[src/rtl/alu_ctrl_seq_pkg.sv]
// Shared constants for the registered ALU control decoder: control codes,
// funct encodings, mul/div sequencer state and the decode result record.
package alu_ctrl_seq_pkg;

  localparam logic [4:0] ALU_NOP   = 5'd0;
  localparam logic [4:0] ALU_SLL   = 5'd1;
  localparam logic [4:0] ALU_SRL   = 5'd2;
  localparam logic [4:0] ALU_SRA   = 5'd3;
  localparam logic [4:0] ALU_SLLV  = 5'd4;
  localparam logic [4:0] ALU_SRLV  = 5'd5;
  localparam logic [4:0] ALU_SRAV  = 5'd6;
  localparam logic [4:0] ALU_LUI   = 5'd7;
  localparam logic [4:0] ALU_ADD   = 5'd8;
  localparam logic [4:0] ALU_SUB   = 5'd9;
  localparam logic [4:0] ALU_AND   = 5'd10;
  localparam logic [4:0] ALU_OR    = 5'd11;
  localparam logic [4:0] ALU_XOR   = 5'd12;
  localparam logic [4:0] ALU_NOR   = 5'd13;
  localparam logic [4:0] ALU_SLT   = 5'd14;
  localparam logic [4:0] ALU_SLTU  = 5'd15;
  localparam logic [4:0] ALU_MULT  = 5'd16;
  localparam logic [4:0] ALU_MULTU = 5'd17;
  localparam logic [4:0] ALU_DIV   = 5'd18;
  localparam logic [4:0] ALU_DIVU  = 5'd19;
  localparam logic [4:0] ALU_MFHI  = 5'd20;
  localparam logic [4:0] ALU_MFLO  = 5'd21;

  localparam logic [5:0] F_SLL   = 6'h00;
  localparam logic [5:0] F_SRL   = 6'h02;
  localparam logic [5:0] F_SRA   = 6'h03;
  localparam logic [5:0] F_SLLV  = 6'h04;
  localparam logic [5:0] F_SRLV  = 6'h06;
  localparam logic [5:0] F_SRAV  = 6'h07;
  localparam logic [5:0] F_JR    = 6'h08;
  localparam logic [5:0] F_MFHI  = 6'h10;
  localparam logic [5:0] F_MFLO  = 6'h12;
  localparam logic [5:0] F_MULT  = 6'h18;
  localparam logic [5:0] F_MULTU = 6'h19;
  localparam logic [5:0] F_DIV   = 6'h1A;
  localparam logic [5:0] F_DIVU  = 6'h1B;
  localparam logic [5:0] F_ADD   = 6'h20;
  localparam logic [5:0] F_SUB   = 6'h22;
  localparam logic [5:0] F_AND   = 6'h24;
  localparam logic [5:0] F_OR    = 6'h25;
  localparam logic [5:0] F_XOR   = 6'h26;
  localparam logic [5:0] F_NOR   = 6'h27;
  localparam logic [5:0] F_SLT   = 6'h2A;
  localparam logic [5:0] F_SLTU  = 6'h2B;

  typedef enum logic {MD_IDLE = 1'b0, MD_RUN = 1'b1} md_state_t;

  typedef struct packed {
    logic [4:0] ctrl;
    logic       jr;
    logic       illegal;
  } decode_t;

  function automatic logic is_md_funct(input logic [5:0] f);
    return (f == F_MULT) || (f == F_MULTU) || (f == F_DIV) || (f == F_DIVU);
  endfunction

  function automatic logic is_div_funct(input logic [5:0] f);
    return (f == F_DIV) || (f == F_DIVU);
  endfunction

  function automatic logic is_hilo_funct(input logic [5:0] f);
    return (f == F_MFHI) || (f == F_MFLO);
  endfunction

endpackage

[src/rtl/alu_ctrl_seq_if.sv]
// Request/response and mul/div status bundle between the ID/EX stage,
// the ALU control decoder and the ALU / mul-div unit.
interface alu_ctrl_seq_if #(
  parameter int OP_W   = 3,
  parameter int CTRL_W = 5
);
  logic              in_valid;
  logic              in_ready;
  logic [OP_W-1:0]   alu_op;
  logic [5:0]        funct;
  logic              out_valid;
  logic              out_ready;
  logic [CTRL_W-1:0] alu_ctrl;
  logic              jr_ctrl;
  logic              illegal;
  logic              md_start;
  logic              md_busy;
  logic              md_done;

  modport master (
    output in_valid, alu_op, funct, out_ready,
    input  in_ready, out_valid, alu_ctrl, jr_ctrl, illegal,
           md_start, md_busy, md_done
  );

  modport slave (
    input  in_valid, alu_op, funct, out_ready,
    output in_ready, out_valid, alu_ctrl, jr_ctrl, illegal,
           md_start, md_busy, md_done
  );
endinterface

[src/rtl/alu_ctrl_seq_md_sequencer.sv]
// Mul/div latency sequencer: IDLE/RUN FSM with a down-counter that ends the
// operation at terminal count zero.
//   state   | meaning
//   MD_IDLE | no mul/div in flight, counter parked at 0
//   MD_RUN  | mul/div in flight; cnt==0 marks the md_done cycle
module alu_ctrl_seq_md_sequencer
  import alu_ctrl_seq_pkg::*;
#(
  parameter int MUL_LAT = 4,
  parameter int DIV_LAT = 32
) (
  input  logic clk,
  input  logic rst_n,
  input  logic start,
  input  logic is_div,
  output logic md_start,
  output logic busy,
  output logic done
);

  localparam int MAX_LAT = (DIV_LAT > MUL_LAT) ? DIV_LAT : MUL_LAT;
  localparam int CNT_W   = $clog2(MAX_LAT) + 1;
  localparam logic [CNT_W-1:0] MUL_LOAD = CNT_W'(MUL_LAT - 1);
  localparam logic [CNT_W-1:0] DIV_LOAD = CNT_W'(DIV_LAT - 1);

  md_state_t        state_q, state_d;
  logic [CNT_W-1:0] cnt_q, cnt_d;
  logic             start_q;

  always_ff @(posedge clk or negedge rst_n) begin
    if (!rst_n) begin
      state_q <= MD_IDLE;
      cnt_q   <= '0;
      start_q <= 1'b0;
    end else begin
      state_q <= state_d;
      cnt_q   <= cnt_d;
      start_q <= start && (state_q == MD_IDLE);
    end
  end

  always_comb begin
    state_d = state_q;
    cnt_d   = cnt_q;
    case (state_q)
      MD_IDLE: begin
        if (start) begin
          state_d = MD_RUN;
          cnt_d   = is_div ? DIV_LOAD : MUL_LOAD;
        end
      end
      MD_RUN: begin
        if (cnt_q == '0) state_d = MD_IDLE;
        else             cnt_d   = cnt_q - CNT_W'(1);
      end
      default: begin
        state_d = MD_IDLE;
        cnt_d   = '0;
      end
    endcase
  end

  assign md_start = start_q;
  assign busy     = (state_q == MD_RUN);
  assign done     = busy && (cnt_q == '0);

endmodule

[src/rtl/alu_ctrl_seq.sv]
// Registered ALU control decode with valid/ready output stage, mul/div
// launch sequencing and a HI/LO interlock for mfhi/mflo.
module alu_ctrl_seq
  import alu_ctrl_seq_pkg::*;
#(
  parameter int OP_W    = 3,
  parameter int CTRL_W  = 5,
  parameter int MUL_LAT = 4,
  parameter int DIV_LAT = 32
) (
  input logic          clk,
  input logic          rst_n,
  alu_ctrl_seq_if.slave bus
);

  function automatic decode_t decode(input logic [OP_W-1:0] op, input logic [5:0] f);
    decode_t d;
    int      op_i;
    d    = '0;
    op_i = int'(op);
    case (op_i)
      0: begin
        case (f)
          F_SLL:   d.ctrl = ALU_SLL;
          F_SRL:   d.ctrl = ALU_SRL;
          F_SRA:   d.ctrl = ALU_SRA;
          F_SLLV:  d.ctrl = ALU_SLLV;
          F_SRLV:  d.ctrl = ALU_SRLV;
          F_SRAV:  d.ctrl = ALU_SRAV;
          F_ADD:   d.ctrl = ALU_ADD;
          F_SUB:   d.ctrl = ALU_SUB;
          F_AND:   d.ctrl = ALU_AND;
          F_OR:    d.ctrl = ALU_OR;
          F_XOR:   d.ctrl = ALU_XOR;
          F_NOR:   d.ctrl = ALU_NOR;
          F_SLT:   d.ctrl = ALU_SLT;
          F_SLTU:  d.ctrl = ALU_SLTU;
          F_MULT:  d.ctrl = ALU_MULT;
          F_MULTU: d.ctrl = ALU_MULTU;
          F_DIV:   d.ctrl = ALU_DIV;
          F_DIVU:  d.ctrl = ALU_DIVU;
          F_MFHI:  d.ctrl = ALU_MFHI;
          F_MFLO:  d.ctrl = ALU_MFLO;
          F_JR:    d.jr   = 1'b1;
          default: d.illegal = 1'b1;
        endcase
      end
      1:       d.ctrl = ALU_LUI;
      2:       d.ctrl = ALU_SLT;
      3:       d.ctrl = ALU_ADD;
      4:       d.ctrl = ALU_SLTU;
      5:       d.ctrl = ALU_AND;
      6:       d.ctrl = ALU_OR;
      7:       d.ctrl = ALU_XOR;
      default: d.ctrl = ALU_NOP;
    endcase
    return d;
  endfunction

  decode_t           dec;
  logic              is_rtype;
  logic              req_md;
  logic              req_md_or_hilo;
  logic              accept;
  logic              md_busy;
  logic              md_done;
  logic              md_start;
  logic              out_valid_q;
  logic [CTRL_W-1:0] alu_ctrl_q;
  logic              jr_q;
  logic              illegal_q;

  assign dec            = decode(bus.alu_op, bus.funct);
  assign is_rtype       = (bus.alu_op == '0);
  assign req_md         = is_rtype && is_md_funct(bus.funct);
  assign req_md_or_hilo = is_rtype && (is_md_funct(bus.funct) || is_hilo_funct(bus.funct));

  // HI/LO consumers and new mul/div wait out the whole RUN, md_done cycle included.
  assign bus.in_ready = (!out_valid_q || bus.out_ready) && !(md_busy && req_md_or_hilo);
  assign accept       = bus.in_valid && bus.in_ready;

  always_ff @(posedge clk or negedge rst_n) begin
    if (!rst_n) begin
      out_valid_q <= 1'b0;
      alu_ctrl_q  <= '0;
      jr_q        <= 1'b0;
      illegal_q   <= 1'b0;
    end else if (accept) begin
      out_valid_q <= 1'b1;
      alu_ctrl_q  <= CTRL_W'(dec.ctrl);
      jr_q        <= dec.jr;
      illegal_q   <= dec.illegal;
    end else if (bus.out_ready) begin
      out_valid_q <= 1'b0;
    end
  end

  alu_ctrl_seq_md_sequencer #(
    .MUL_LAT (MUL_LAT),
    .DIV_LAT (DIV_LAT)
  ) u_md_seq (
    .clk      (clk),
    .rst_n    (rst_n),
    .start    (accept && req_md),
    .is_div   (is_div_funct(bus.funct)),
    .md_start (md_start),
    .busy     (md_busy),
    .done     (md_done)
  );

  assign bus.out_valid = out_valid_q;
  assign bus.alu_ctrl  = alu_ctrl_q;
  assign bus.jr_ctrl   = jr_q;
  assign bus.illegal   = illegal_q;
  assign bus.md_start  = md_start;
  assign bus.md_busy   = md_busy;
  assign bus.md_done   = md_done;

endmodule

[src/flat_wrapper.sv]
// flat-port wrapper written by rule: the top's interface ports become plain ports
module alu_ctrl_seq_flat import alu_ctrl_seq_pkg::*;
#(
  parameter int OP_W    = 3,
  parameter int CTRL_W  = 5,
  parameter int MUL_LAT = 4,
  parameter int DIV_LAT = 32
)
  (clk, rst_n, bus_in_valid, bus_alu_op, bus_funct, bus_out_ready, bus_in_ready, bus_out_valid, bus_alu_ctrl, bus_jr_ctrl, bus_illegal, bus_md_start, bus_md_busy, bus_md_done);
  alu_ctrl_seq_if #(.OP_W(OP_W), .CTRL_W(CTRL_W)) bus_i ();
  input logic clk;
  input logic rst_n;
  input wire logic [$bits(bus_i.in_valid)-1:0] bus_in_valid;
  input wire logic [$bits(bus_i.alu_op)-1:0] bus_alu_op;
  input wire logic [$bits(bus_i.funct)-1:0] bus_funct;
  input wire logic [$bits(bus_i.out_ready)-1:0] bus_out_ready;
  output wire logic [$bits(bus_i.in_ready)-1:0] bus_in_ready;
  output wire logic [$bits(bus_i.out_valid)-1:0] bus_out_valid;
  output wire logic [$bits(bus_i.alu_ctrl)-1:0] bus_alu_ctrl;
  output wire logic [$bits(bus_i.jr_ctrl)-1:0] bus_jr_ctrl;
  output wire logic [$bits(bus_i.illegal)-1:0] bus_illegal;
  output wire logic [$bits(bus_i.md_start)-1:0] bus_md_start;
  output wire logic [$bits(bus_i.md_busy)-1:0] bus_md_busy;
  output wire logic [$bits(bus_i.md_done)-1:0] bus_md_done;
  assign bus_i.in_valid = bus_in_valid;
  assign bus_i.alu_op = bus_alu_op;
  assign bus_i.funct = bus_funct;
  assign bus_i.out_ready = bus_out_ready;
  assign bus_in_ready = bus_i.in_ready;
  assign bus_out_valid = bus_i.out_valid;
  assign bus_alu_ctrl = bus_i.alu_ctrl;
  assign bus_jr_ctrl = bus_i.jr_ctrl;
  assign bus_illegal = bus_i.illegal;
  assign bus_md_start = bus_i.md_start;
  assign bus_md_busy = bus_i.md_busy;
  assign bus_md_done = bus_i.md_done;
  alu_ctrl_seq #(.OP_W(OP_W), .CTRL_W(CTRL_W), .MUL_LAT(MUL_LAT), .DIV_LAT(DIV_LAT)) u_core (.clk(clk), .rst_n(rst_n), .bus(bus_i));
endmodule
[config.mk]
export PLATFORM = asap7
export DESIGN_NAME = alu_ctrl_seq_flat
export DESIGN_NICKNAME = d
export VERILOG_FILES = /design/src/rtl/alu_ctrl_seq_pkg.sv /design/src/rtl/alu_ctrl_seq_if.sv /design/src/rtl/alu_ctrl_seq_md_sequencer.sv /design/src/rtl/alu_ctrl_seq.sv /design/src/flat_wrapper.sv
export SDC_FILE = /design/constraint.sdc
export NUM_CORES = 1
export LEC_CHECK = 0
export ABC_AREA = 1
export BUFFER_PORTS_ARGS = -buffer_cell BUFx3_ASAP7_75t_R
export CAP_MARGIN = 25
export CELL_PAD_IN_SITES_DETAIL_PLACEMENT = 0
export CELL_PAD_IN_SITES_GLOBAL_PLACEMENT = 1
export CORE_MARGIN = 1
export CORE_UTILIZATION = 30
export CORNER = TC
export CTS_CLUSTER_DIAMETER = 10
export DETAILED_ROUTE_END_ITERATION = 16
export PLACE_DENSITY_LB_ADDON = 0.08
export SLEW_MARGIN = 25
export SYNTH_ARGS = -nofsm -noshare
export SYNTH_HDL_FRONTEND = slang
export SYNTH_HIERARCHICAL = 1
export SYNTH_MINIMUM_KEEP_SIZE = 0
export SYNTH_SLANG_ARGS = --single-unit
[constraint.sdc]
# times in ps, capacitances in fF
create_clock -name clk -period 300 [get_ports clk]
set_clock_uncertainty 15 [all_clocks]
set_input_delay 15 -clock clk [delete_from_list [all_inputs] [get_ports clk]]
set_output_delay 15 -clock clk [all_outputs]
set_load 2 [all_outputs]
==> results of run 1 <==
-- power breakdown --
part / internal, mW / switching [mW]
clock: 0.0104 / 0.0191
sequential: 0.0639 / 0.0154
combinational: 0.0497 / 0.0734
-- metal layers --
layer,up-vias,GRT usage
M7,-,0
M6,0,0
M5,0,0.0172
M4,8,0.0125
M3,68,0.0892
M2,847,0.114
M1,660,-
-- final cells by class --
type	instances	area (µm²)	area share
Clock buffer	3	0.219	0.00805
Inverter	33	1.57	0.0579
Tap cell	62	1.81	0.0665
Timing Repair Buffer	40	3.32	0.122
Sequential cell	16	6.07	0.223
Multi-Input combinational cell	126	13.5	0.496
Tie cell	16	0.700	0.0258
-- stage by stage --
stage	instances	power, mW	utilization	area, µm²	TNS [ps]
global route	296	0.242	0.385	27.2	0
global placement	281	0.202	0.370	26.1	0
finish	296	0.232	0.385	27.2	0
detailed placement	281	0.203	0.370	26.1	0
floorplan	194	0.179	-	22.4	-20.2
CTS	296	0.234	0.385	27.2	0
-- cell families after synthesis --
kind of cell | after synthesis | share of synthesized area
other | 2 | 0.00404
buffers and inverters | 36 | 0.0984
xor gates and xnor gates | 3 | 0.0222
DFF | 16 | 0.280
and+or+nand+nor | 80 | 0.371
AOI/OAI and AO/OA | 43 | 0.224
-- path summary, 6_finish.rpt --
kind                                                   endpoint  slack, ps  depth (start not counted)
max                                                 bus_md_done         29                          5
min                          u_core/bus.alu_ctrl[2]$_DFFE_PN0P_        0.7                          4
max reg2reg                u_core/u_md_seq/cnt_q[2]$_DFFE_PN0P_         41                          8
min reg2reg                u_core/u_md_seq/cnt_q[4]$_DFFE_PN0P_         48                          1
max in group asynchronous    u_core/u_md_seq/md_start$_DFF_PN0_        243                          4
min in group asynchronous    u_core/bus.alu_ctrl[2]$_DFFE_PN0P_          4                          4
-- sequential cells by signal (all words and copies together), names as in the netlist --
name / count
u_core/u_md_seq/busy: 1
u_core/u_md_seq/md_start: 1
u_core/bus.jr_ctrl: 1
u_core/u_md_seq/cnt_q: 6
u_core/bus.alu_ctrl: 5
u_core/bus.illegal: 1
u_core/bus.out_valid: 1
-- cell usage in the layout, fill, tap and decap left out, drive strengths merged, types with 2 or more instances in the layout --
cell type,count
BUF,43
XOR2,3
AO21,6
NOR3,4
OR3,4
AOI22,2
INV,33
TIEHI,16
OAI21,19
NOR2,24
DFFASRHQN,16
AND2,7
AND3,8
AOI21,9
NAND2,31
OA21,5
-- what timing repair did --
| item | in CTS | in global routing |
|---|---|---|
| endpoints found under the setup margin | 0 | 0 |
| setup buffers | 0 | 0 |
| endpoints found under the hold margin | 20 | 0 |
| hold buffers | 12 | 0 |
-- tightest hold or removal path: stages --
cell and delay [ps]:
BUFx3 18, AOI22x1 11, OA21x2 23, OAI21x1 9
==> flow_summary_export.csv, run 1 <==
group,metric,value,unit
run_status,outcome,"finished clean",
setup_path,critPathRequiredTime,270,ps
synthesis,synth_area,21.6,µm²
synthesis,netlist.top_cell.by_area,"DFFASRHQNx1",
floorplanning,die-area,110,µm²
synthesis,synthFlopType,"DFFASRHQNx1",
sta,timing.fmax,3690,MHz
route,drt-pass1-iter-count,2,
sta,tightest_slew,72.3,ps
clock_network,clock-sinks,16,
setup_path,cp_slowest_cell,"DFFASRHQNx1",
sta,setup_viol,0,
layout,fill_cells,386,
global_route,grt_pass1_wl,678,µm
layout,drive_above_1_share,0.321,
route,drt_iter0_markers,7,
route,dr_total_vias,1583,
setup_path,slowest_delay,88,ps
clock_network,tritoncts,"built",
route,via_per_inst,5.35,
clock_network,clk_latency,44,ps
placement,dp_hpwl,351,µm
setup_path,startpoint_type,"flip-flop",
setup_path,critPathMaxFanout,5,
layout,area_growth,25.6,%
min_path,min_from,"bus_funct[1]",
synthesis,synthArstFlopShare,1.00,
sta,rsz0062_at_grt,"false",
setup_path,critical_path_class,"flip-flop to output port",
min_path,hold_path.class,"input port to flip-flop",
synthesis,synth-seq-area-share,0.280,
route,route.detailed.drc,0,
clock_network,cts_buffers,3,
placement,place_congestion,0.532,
route,wl_per_cell,1.35,µm
synthesis,netlist_top_cells_count,"INVx1 (28), NAND2x1 (24), NOR2x1 (21)",
placement,place_ws,7.59,ps
power,peakVddDrop,2060,µV
setup_path,cp_cell_sequence,"NAND2x2, NOR2x2, NAND2x2, NOR2x1, BUFx3",
synthesis,netlist.area_leader.share,0.280,
clock_network,clk_pin_slew,29,ps
route,wl_m2,177,µm
placement,io_buffers,24,
clock_network,htreeDepth,1,
synthesis,synth_warnings,34,
clock_network,cts_resized,0,
floorplanning,fp.dieH,10.5,µm
synthesis,syn_inst,180,
clock_network,root_buffer,"BUFx2",
sta,maxSlewHeadroom,0.774,
route,wl_m3,183,µm
synthesis,synth_most_common_cell,"INVx1",
global_route,grt_max_degree,17,
setup_path,cp-end-kind,"output port",
route,ant_nets,0,
floorplanning,rows,31,
global_route,grt_usage,0.0477,
setup_path,crit_family,"flip-flops",
synthesis,synth_cell_types,27,
global_route,grt_pass1_vias,1483,
synthesis,syn_avg_cell_area,0.120,µm²
sta,min_period_over_period,0.903,
route,wl_m4,28,µm
layout,final_nets,249,
sta,maxSlewViolCount,0,
job,maxCapViolations,0,
floorplanning,die_x,10.5,µm
setup_path,crit_top_cell,"NAND2x2",
synthesis,ys_top_cells_by_area,"DFFASRHQNx1 (28%), OAI21x1 (10%), NAND2x1 (9.7%), NOR2x1 (8.5%), INVx1 (5.7%)",
setup_path,critPathBufInv,1,
synthesis,synth-seq-cells,16,
setup_path,cp.arrival,241,ps
setup_path,r2r-start,"u_core/bus.out_valid$_DFFE_PN0P_",
power,total_leakage_power,20.7,nW
floorplanning,ioPinCount,25,
route,wl,399,µm
floorplanning,floorplan.initialDensity,0.307,
global_route,grt-ovfl-total,0,
sta,hold_violations,0,
sta,setup_slack,29.2,ps
clock_network,clockBufferDepth,2,
layout,antenna_cells,0,
route,highest_layer,"M5",
sta,hold_ws,0.661,ps
sta,layout_min_cycle_time,271,ps
power,cellPowerDensity,8540,nW/µm²
floorplanning,core,70.5,µm²
setup_path,crit_start,"u_core/u_md_seq/cnt_q[0]$_DFFE_PN0P_",
Note: power is estimated with default switching activity, not from simulation.
==> run 2: changes to the inputs <==
--- a/config.mk
+++ b/config.mk
@@ -5,7 +5,6 @@
 export SDC_FILE = /design/constraint.sdc
 export NUM_CORES = 1
 export LEC_CHECK = 0
-export ABC_AREA = 1
 export BUFFER_PORTS_ARGS = -buffer_cell BUFx3_ASAP7_75t_R
 export CAP_MARGIN = 25
 export CELL_PAD_IN_SITES_DETAIL_PLACEMENT = 0
==> run 2 against run 1 <==
Global-route usage up 0.64 points; first-iteration DRC count grew to 5.0 times the previous value; synthesized area is 11% lower; utilization grew 0.74 points; critical path type is now flip-flop to flip-flop.
==> flow_summary_export.csv, run 2 <==
group,metric,value,unit
placement,io_buffers,24,
route,drt-pass1-iter-count,4,
route,via_per_inst,5.92,
global_route,grt_max_degree,17,
synthesis,synth_area,19.3,µm²
power,finalPower,0.139,mW
route,ant_nets,0,
setup_path,critPathMaxFanout,5,
sta,hold_violations,0,
layout,largest-register,"u_core/u_md_seq/cnt_q",
layout,antenna_cells,0,
placement,dpl_cell_area,23.2,µm²
synthesis,synth-seq-cells,16,
global_route,grt_pass1_vias,1459,
clock_network,clockBufferDepth,2,
global_route,grt_usage,0.0541,
power,total_leakage_power,19.3,nW
setup_path,slowest_delay,70,ps
route,route.detailed.drc,0,
layout,drive_above_1_share,0.393,
clock_network,root_buffer,"BUFx2",
setup_path,critPathRequiredTime,314,ps
layout,final_nets,220,
floorplanning,floorplan.initialDensity,0.308,
setup_path,startpoint_type,"flip-flop",
setup_path,critPathBufInv,1,
sta,tns,0,ps
sta,maxSlewViolCount,0,
sta,setup_viol,0,
sta,tightest_slew,72.8,ps
power,cellPowerDensity,5670,nW/µm²
clock_network,cts_buffers,3,
setup_path,cp_slowest_cell,"DFFASRHQNx1",
route,dr_total_vias,1563,
power,peakVddDrop,1180,µV
layout,regArea,6.07,µm²
floorplanning,die_x,10.0,µm
synthesis,netlist_top_cells_count,"INVx1 (20), AO21x1 (16), DFFASRHQNx1 (16)",
sta,timing.fmax,3560,MHz
floorplanning,core,62.6,µm²
layout,largest_register_ffs,6,
global_route,grt_pass1_wl,689,µm
run_status,outcome,"finished clean",
placement,dp_hpwl,326,µm
layout,multi_input_area,11.1,µm²
synthesis,synth_warnings,34,
floorplanning,fp.dieH,10.0,µm
global_route,grt-ovfl-total,0,
setup_path,critical_path_class,"flip-flop to flip-flop",
job,maxCapViolations,0,
layout,layout_common_cells,"BUFx3 (30), INVx1 (20)",
route,wl_per_cell,1.58,µm
route,wl,418,µm
synthesis,syn_avg_cell_area,0.125,µm²
synthesis,synthFlopType,"DFFASRHQNx1",
clock_network,htreeDepth,1,
layout,area_growth,27.3,%
floorplanning,die-area,100,µm²
synthesis,synth_cell_types,32,
clock_network,clk_pin_slew,29,ps
sta,hold_ws,2.33,ps
sta,layout_min_cycle_time,281,ps
synthesis,syn_inst,154,
synthesis,ys_top_cells_by_area,"DFFASRHQNx1 (31%), AO21x1 (7.3%), OR3x1 (5.4%), INVx1 (4.5%), AND2x2 (4.1%)",
layout,final_common_cell,"BUFx3",
min_path,hold_path.class,"input port to async pin",
clock_network,tritoncts,"built",
sta,maxSlewHeadroom,0.773,
setup_path,cp.arrival,295,ps
route,drt_iter0_markers,35,
sta,min_period_over_period,0.937,
layout,final_area,24.6,µm²
setup_path,cp-end-kind,"flip-flop",
clock_network,clock-sinks,16,
synthesis,netlist.top_cell.by_area,"DFFASRHQNx1",
synthesis,synth_most_common_cell,"INVx1",
synthesis,netlist.area_leader.share,0.314,
synthesis,synthArstFlopShare,1.00,
placement,place_congestion,0.534,
floorplanning,ioPinCount,25,
clock_network,clk_latency,45,ps
floorplanning,rows,29,
clock_network,cts_resized,0,
sta,rsz0062_at_grt,"false",
setup_path,cp_cell_sequence,"OA21x2, OA31x2, AND5x1, INVx1, AOI21x1, AO32x1",
synthesis,synth-seq-area-share,0.314,
layout,fill_cells,363,
setup_path,crit_family,"compound AO/OA/AOI/OAI gates",
## run 2: cell count changes in the layout (fill, tap and decap cells not counted), sizes merged, moves of 3 or more
cell	delta
AO21	+10
AO31	+3
AOI21	-4
BUF	+4
INV	-9
NAND2	-23
NOR2	-20
OAI21	-16
OR3	+8
OR4	+4
OR5	+3
## run 2: logic make-up (layout without fill, tap and decap cells)
| family | Yosys count | count (layout) | synth area share |
|---|---|---|---|
| AOI/OAI and AO/OA | 44 | 44 | 0.268 |
| other | 2 | 16 | 0.00453 |
| buffers and inverters | 33 | 71 | 0.109 |
| DFF | 16 | 16 | 0.314 |
| and+or+nand+nor | 55 | 55 | 0.270 |
| xor gates and xnor gates | 4 | 4 | 0.0340 |
## run 2: repair_timing
action	4_1_cts	5_1_grt
setup buffers	0	0
hold buffers	13	0
endpoints found under the setup margin	0	0
hold endpoints to repair	19	0
## run 2: final timing paths
| check | start | to | slack, ps | cells after the start |
|---|---|---|---|---|
| setup / recovery | u_core/bus.out_valid$_DFFE_PN0P_ | u_core/u_md_seq/cnt_q[3]$_DFFE_PN0P_ | 19 | 6 |
| hold / removal | rst_n | u_core/bus.alu_ctrl[2]$_DFFE_PN0P_ | 2 | 4 |
| setup reg to reg | u_core/bus.out_valid$_DFFE_PN0P_ | u_core/u_md_seq/cnt_q[3]$_DFFE_PN0P_ | 19 | 6 |
| hold reg to reg | u_core/bus.alu_ctrl[2]$_DFFE_PN0P_ | u_core/bus.alu_ctrl[2]$_DFFE_PN0P_ | 43 | 1 |
| max in group asynchronous | rst_n | u_core/bus.out_valid$_DFFE_PN0P_ | 244 | 4 |
| min in group clk | bus_funct[1] | u_core/bus.illegal$_DFFE_PN0P_ | 3 | 4 |
## run 2: power by group
| part | total [mW] | internal [mW] | switching [mW] |
|---|---|---|---|
| Sequential | 0.0472 | 0.0449 | 0.00236 |
| Combinational | 0.0498 | 0.0242 | 0.0255 |
| Clock | 0.0424 | 0.0214 | 0.0209 |
| Total | 0.139 | 0.0905 | 0.0488 |
## run 2: tightest hold or removal path, delay by kind of cell
| kind | cells | cell delay (ps) |
|---|---|---|
| buffers and inverters | 4 | 83 |
## run 2: per-layer routing
metal  GRT usage  wire (µm)  vias up
M7             0          0        -
M6             0          0        0
M5        0.0183         12        0
M4        0.0180         28       14
M3        0.0937        181       57
M2         0.136        195      872
M1             -          -      620
## run 2: through the flow
step                      std cells  worst slack [ps]  utilization
after floorplan                 168              1.38            -
after global placement          247              23.5        0.371
after detailed placement        247              18.5        0.371
after CTS                       264              17.5        0.393
after global routing            264              9.24        0.393
final                           264              19.0        0.393
## run 2: area by class of cell
cell class	instances	share of cell area
Tie cell	16	0.0285
Timing Repair Buffer	43	0.145
Sequential cell	16	0.247
Tap cell	58	0.0688
Inverter	24	0.0451
Multi-Input combinational cell	103	0.450
Clock buffer	4	0.0160
==> run 3: changes to the inputs <==
--- a/config.mk
+++ b/config.mk
@@ -18,6 +18,4 @@
 export SLEW_MARGIN = 25
 export SYNTH_ARGS = -nofsm -noshare
 export SYNTH_HDL_FRONTEND = slang
-export SYNTH_HIERARCHICAL = 1
-export SYNTH_MINIMUM_KEEP_SIZE = 0
 export SYNTH_SLANG_ARGS = --single-unit
==> run 3 against run 2 <==
Die area fell by 10%; count of clock-buffer cells in the layout unchanged; non-clock buffer count fell by 3; power is 3.6% lower; synthesized cell count shrank 14%; first-iteration DRC count shrank 26%; sequential power up 7.4%; utilization increased by 2.0 points; synthesized area is 12% lower; critical path type unchanged; critical endpoint is now u_core.u_md_seq.cnt_q[3]$_DFFE_PN0P_; largest power group is now registers.
==> flow_summary_export.csv, run 3 <==
group,metric,value,unit
run_status,outcome,"finished clean",
global_route,grt_usage,0.0472,
global_route,grt_pass1_wl,554,µm
synthesis,ys_top_cells_by_area,"DFFASRHQNx1 (36%), AO21x1 (5.7%), INVx1 (5.2%), AOI21x1 (4.8%), OR3x1 (4.7%)",
global_route,grt_max_degree,17,
setup_path,slowest_delay,66,ps
setup_path,reg2reg_depth,6,
route,wl_per_cell,1.38,µm
synthesis,synth_most_common_cell,"INVx1",
route,dr_total_vias,1324,
power,cellPowerDensity,5990,nW/µm²
sta,min_period_over_period,0.930,
synthesis,synth-seq-cells,16,
job,maxCapViolations,0,
sta,rsz0062_at_grt,"false",
layout,area_growth,32.7,%
power,peakVddDrop,1590,µV
route,via_per_inst,5.54,
sta,tightest_slew,87.4,ps
synthesis,synthFlopType,"DFFASRHQNx1",
floorplanning,rows,27,
placement,dp_hpwl,271,µm
floorplanning,die-area,90.4,µm²
layout,layout_common_cells,"BUFx3 (30), INVx1 (20), DFFASRHQNx1 (16), TIEHIx1 (16), BUFx2 (13)",
synthesis,synth-seq-area-share,0.359,
floorplanning,ioPinCount,25,
synthesis,netlist_top_cells_count,"INVx1 (20), DFFASRHQNx1 (16), AO21x1 (11)",
placement,io_buffers,24,
setup_path,cp.arrival,293,ps
route,ant_nets,0,
sta,setup_viol,0,
floorplanning,floorplan.initialDensity,0.311,
sta,hold_ws,2.07,ps
route,wl_m2,146,µm
setup_path,cp_slowest_cell,"DFFASRHQNx1",
setup_path,crit_family,"simple AND/OR/NAND/NOR gates",
sta,maxSlewHeadroom,0.727,
synthesis,synth_cell_types,31,
route,drt-pass1-iter-count,2,
clock_network,htreeDepth,1,
setup_path,cp_cell_sequence,"AND3x4, AND2x4, AND4x2, AOI21x1, OA211x2, AOI21x1",
route,drt_iter0_markers,26,
clock_network,tritoncts,"built",
placement,place_congestion,0.509,
synthesis,netlist.top_cell.by_area,"DFFASRHQNx1",
floorplanning,die_x,9.51,µm
synthesis,synthArstFlopShare,1.00,
power,total_leakage_power,18.1,nW
sta,layout_min_cycle_time,279,ps
synthesis,syn_inst,132,
layout,final_common_cell,"BUFx3",
sta,setup_slack,21.0,ps
global_route,grt_pass1_vias,1207,
setup_path,startpoint_type,"flip-flop",
sta,hold_violations,0,
setup_path,critical_path_class,"flip-flop to flip-flop",
synthesis,synth_area,16.9,µm²
layout,largest_register_ffs,6,
layout,drive_above_1_share,0.400,
clock_network,clk_pin_slew,29,ps
setup_path,critPathRequiredTime,314,ps
sta,timing.fmax,3580,MHz
setup_path,critPathMaxFanout,8,
placement,dpl_cell_area,21.3,µm²
clock_network,clockBufferDepth,2,
min_path,hold_path.class,"input port to flip-flop",
synthesis,netlist.area_leader.share,0.359,
layout,antenna_cells,0,
layout,final_nets,199,
clock_network,cts_resized,0,
layout,final_area,22.4,µm²
placement,place_ws,18.2,ps
route,wl,330,µm
clock_network,clock-sinks,16,
floorplanning,fp.dieH,9.51,µm
clock_network,cts_buffers,3,
clock_network,root_buffer,"BUFx2",
floorplanning,core,54.3,µm²
global_route,grt-ovfl-total,0,
route,wl_m4,33,µm
route,route.detailed.drc,0,
sta,maxSlewViolCount,0,
min_path,worstHoldPathCells,4,
layout,largest-register,"u_core.u_md_seq.cnt_q",
synthesis,syn_avg_cell_area,0.128,µm²
setup_path,cp-end-kind,"flip-flop",
route,wl_m3,144,µm
setup_path,critPathBufInv,0,
synthesis,synth_warnings,1,
setup_path,path_depth,6,
setup_path,crit_top_cell,"AOI21x1",
route,highest_layer,"M5",
clock_network,clk_latency,43,ps
[run 3: changes by cell type after synthesis, moves of 4 or more]
cell and change:
BUFx6f -4, OR4x1 -4, AO21x1 -5, AND2x2 -4
[run 3: final timing paths]
path	start	endpoint	slack, ps
min in group asynchronous	rst_n	u_core.bus.alu_ctrl[4]$_DFFE_PN0P_	2
max	u_core.u_md_seq.cnt_q[2]$_DFFE_PN0P_	u_core.u_md_seq.cnt_q[3]$_DFFE_PN0P_	21
max reg2reg	u_core.u_md_seq.cnt_q[2]$_DFFE_PN0P_	u_core.u_md_seq.cnt_q[3]$_DFFE_PN0P_	21
min	bus_in_valid	u_core.bus.alu_ctrl[3]$_DFFE_PN0P_	2
min reg2reg	u_core.bus.alu_ctrl[2]$_DFFE_PN0P_	u_core.bus.alu_ctrl[2]$_DFFE_PN0P_	41
max in group asynchronous	rst_n	u_core.bus.illegal$_DFFE_PN0P_	243
[run 3: kinds of logic (layout without fill, tap and decap cells)]
group	after synthesis	after routing	synth area share
AO/OA/AOI/OAI	42	42	0.281
AND/OR/NAND/NOR	40	40	0.225
buffers and inverters	28	66	0.0853
flip-flops	16	16	0.359
XOR/XNOR	5	5	0.0474
other	1	16	0.00259
[run 3: cell type report]
cell class              instances  area (µm²)
fillers                       289        31.9
multi-input cells              87        9.36
repair buffers                 40        3.35
tie cells                      16       0.700
flip-flops and latches         16        6.07
well taps                      54        1.57
clock buffers                   4       0.394
inverters                      22       0.991
[run 3: layer usage]
| layer | GRT usage | up-vias |
|---|---|---|
| M6 | 0 | 0 |
| M5 | 0.0125 | 0 |
| M3 | 0.0844 | 66 |
| M2 | 0.115 | 704 |
| M4 | 0.0198 | 9 |
| M1 | - | 545 |
| M7 | 0 | - |
[run 3: worst register-to-register path, stage delays in order (launching register included)]
cell and delay, ps:
DFFASRHQNx1 66, AND3x4 33, AND2x4 21, AND4x2 39, AOI21x1 26, OA211x2 51
AOI21x1 13
[run 3: power breakdown]
group	switching [mW]	total (mW)	leakage [nW]	internal (mW)
Combinational	0.0215	0.0425	14.9	0.0210
Sequential	0.00169	0.0507	2.72	0.0491
Clock	0.0196	0.0411	0.443	0.0214
Total	0.0428	0.134	18.1	0.0915
[run 3: timing repair]
action                                  in CTS  in global routing
setup buffers                                0                  0
hold endpoints to repair                    21                  0
endpoints found under the setup margin       0                  0
hold buffers                                10                  0
[run 3: through the flow]
step / utilization / TNS (ps) / power, mW / instances
global placement: 0.392 / 0 / 0.0925 / 225
global route: 0.413 / 0 / 0.140 / 239
finish: 0.413 / 0 / 0.134 / 239
detailed placement: 0.392 / 0 / 0.0925 / 225
CTS: 0.413 / 0 / 0.136 / 239
floorplan: - / -0.348 / 0.0791 / 147
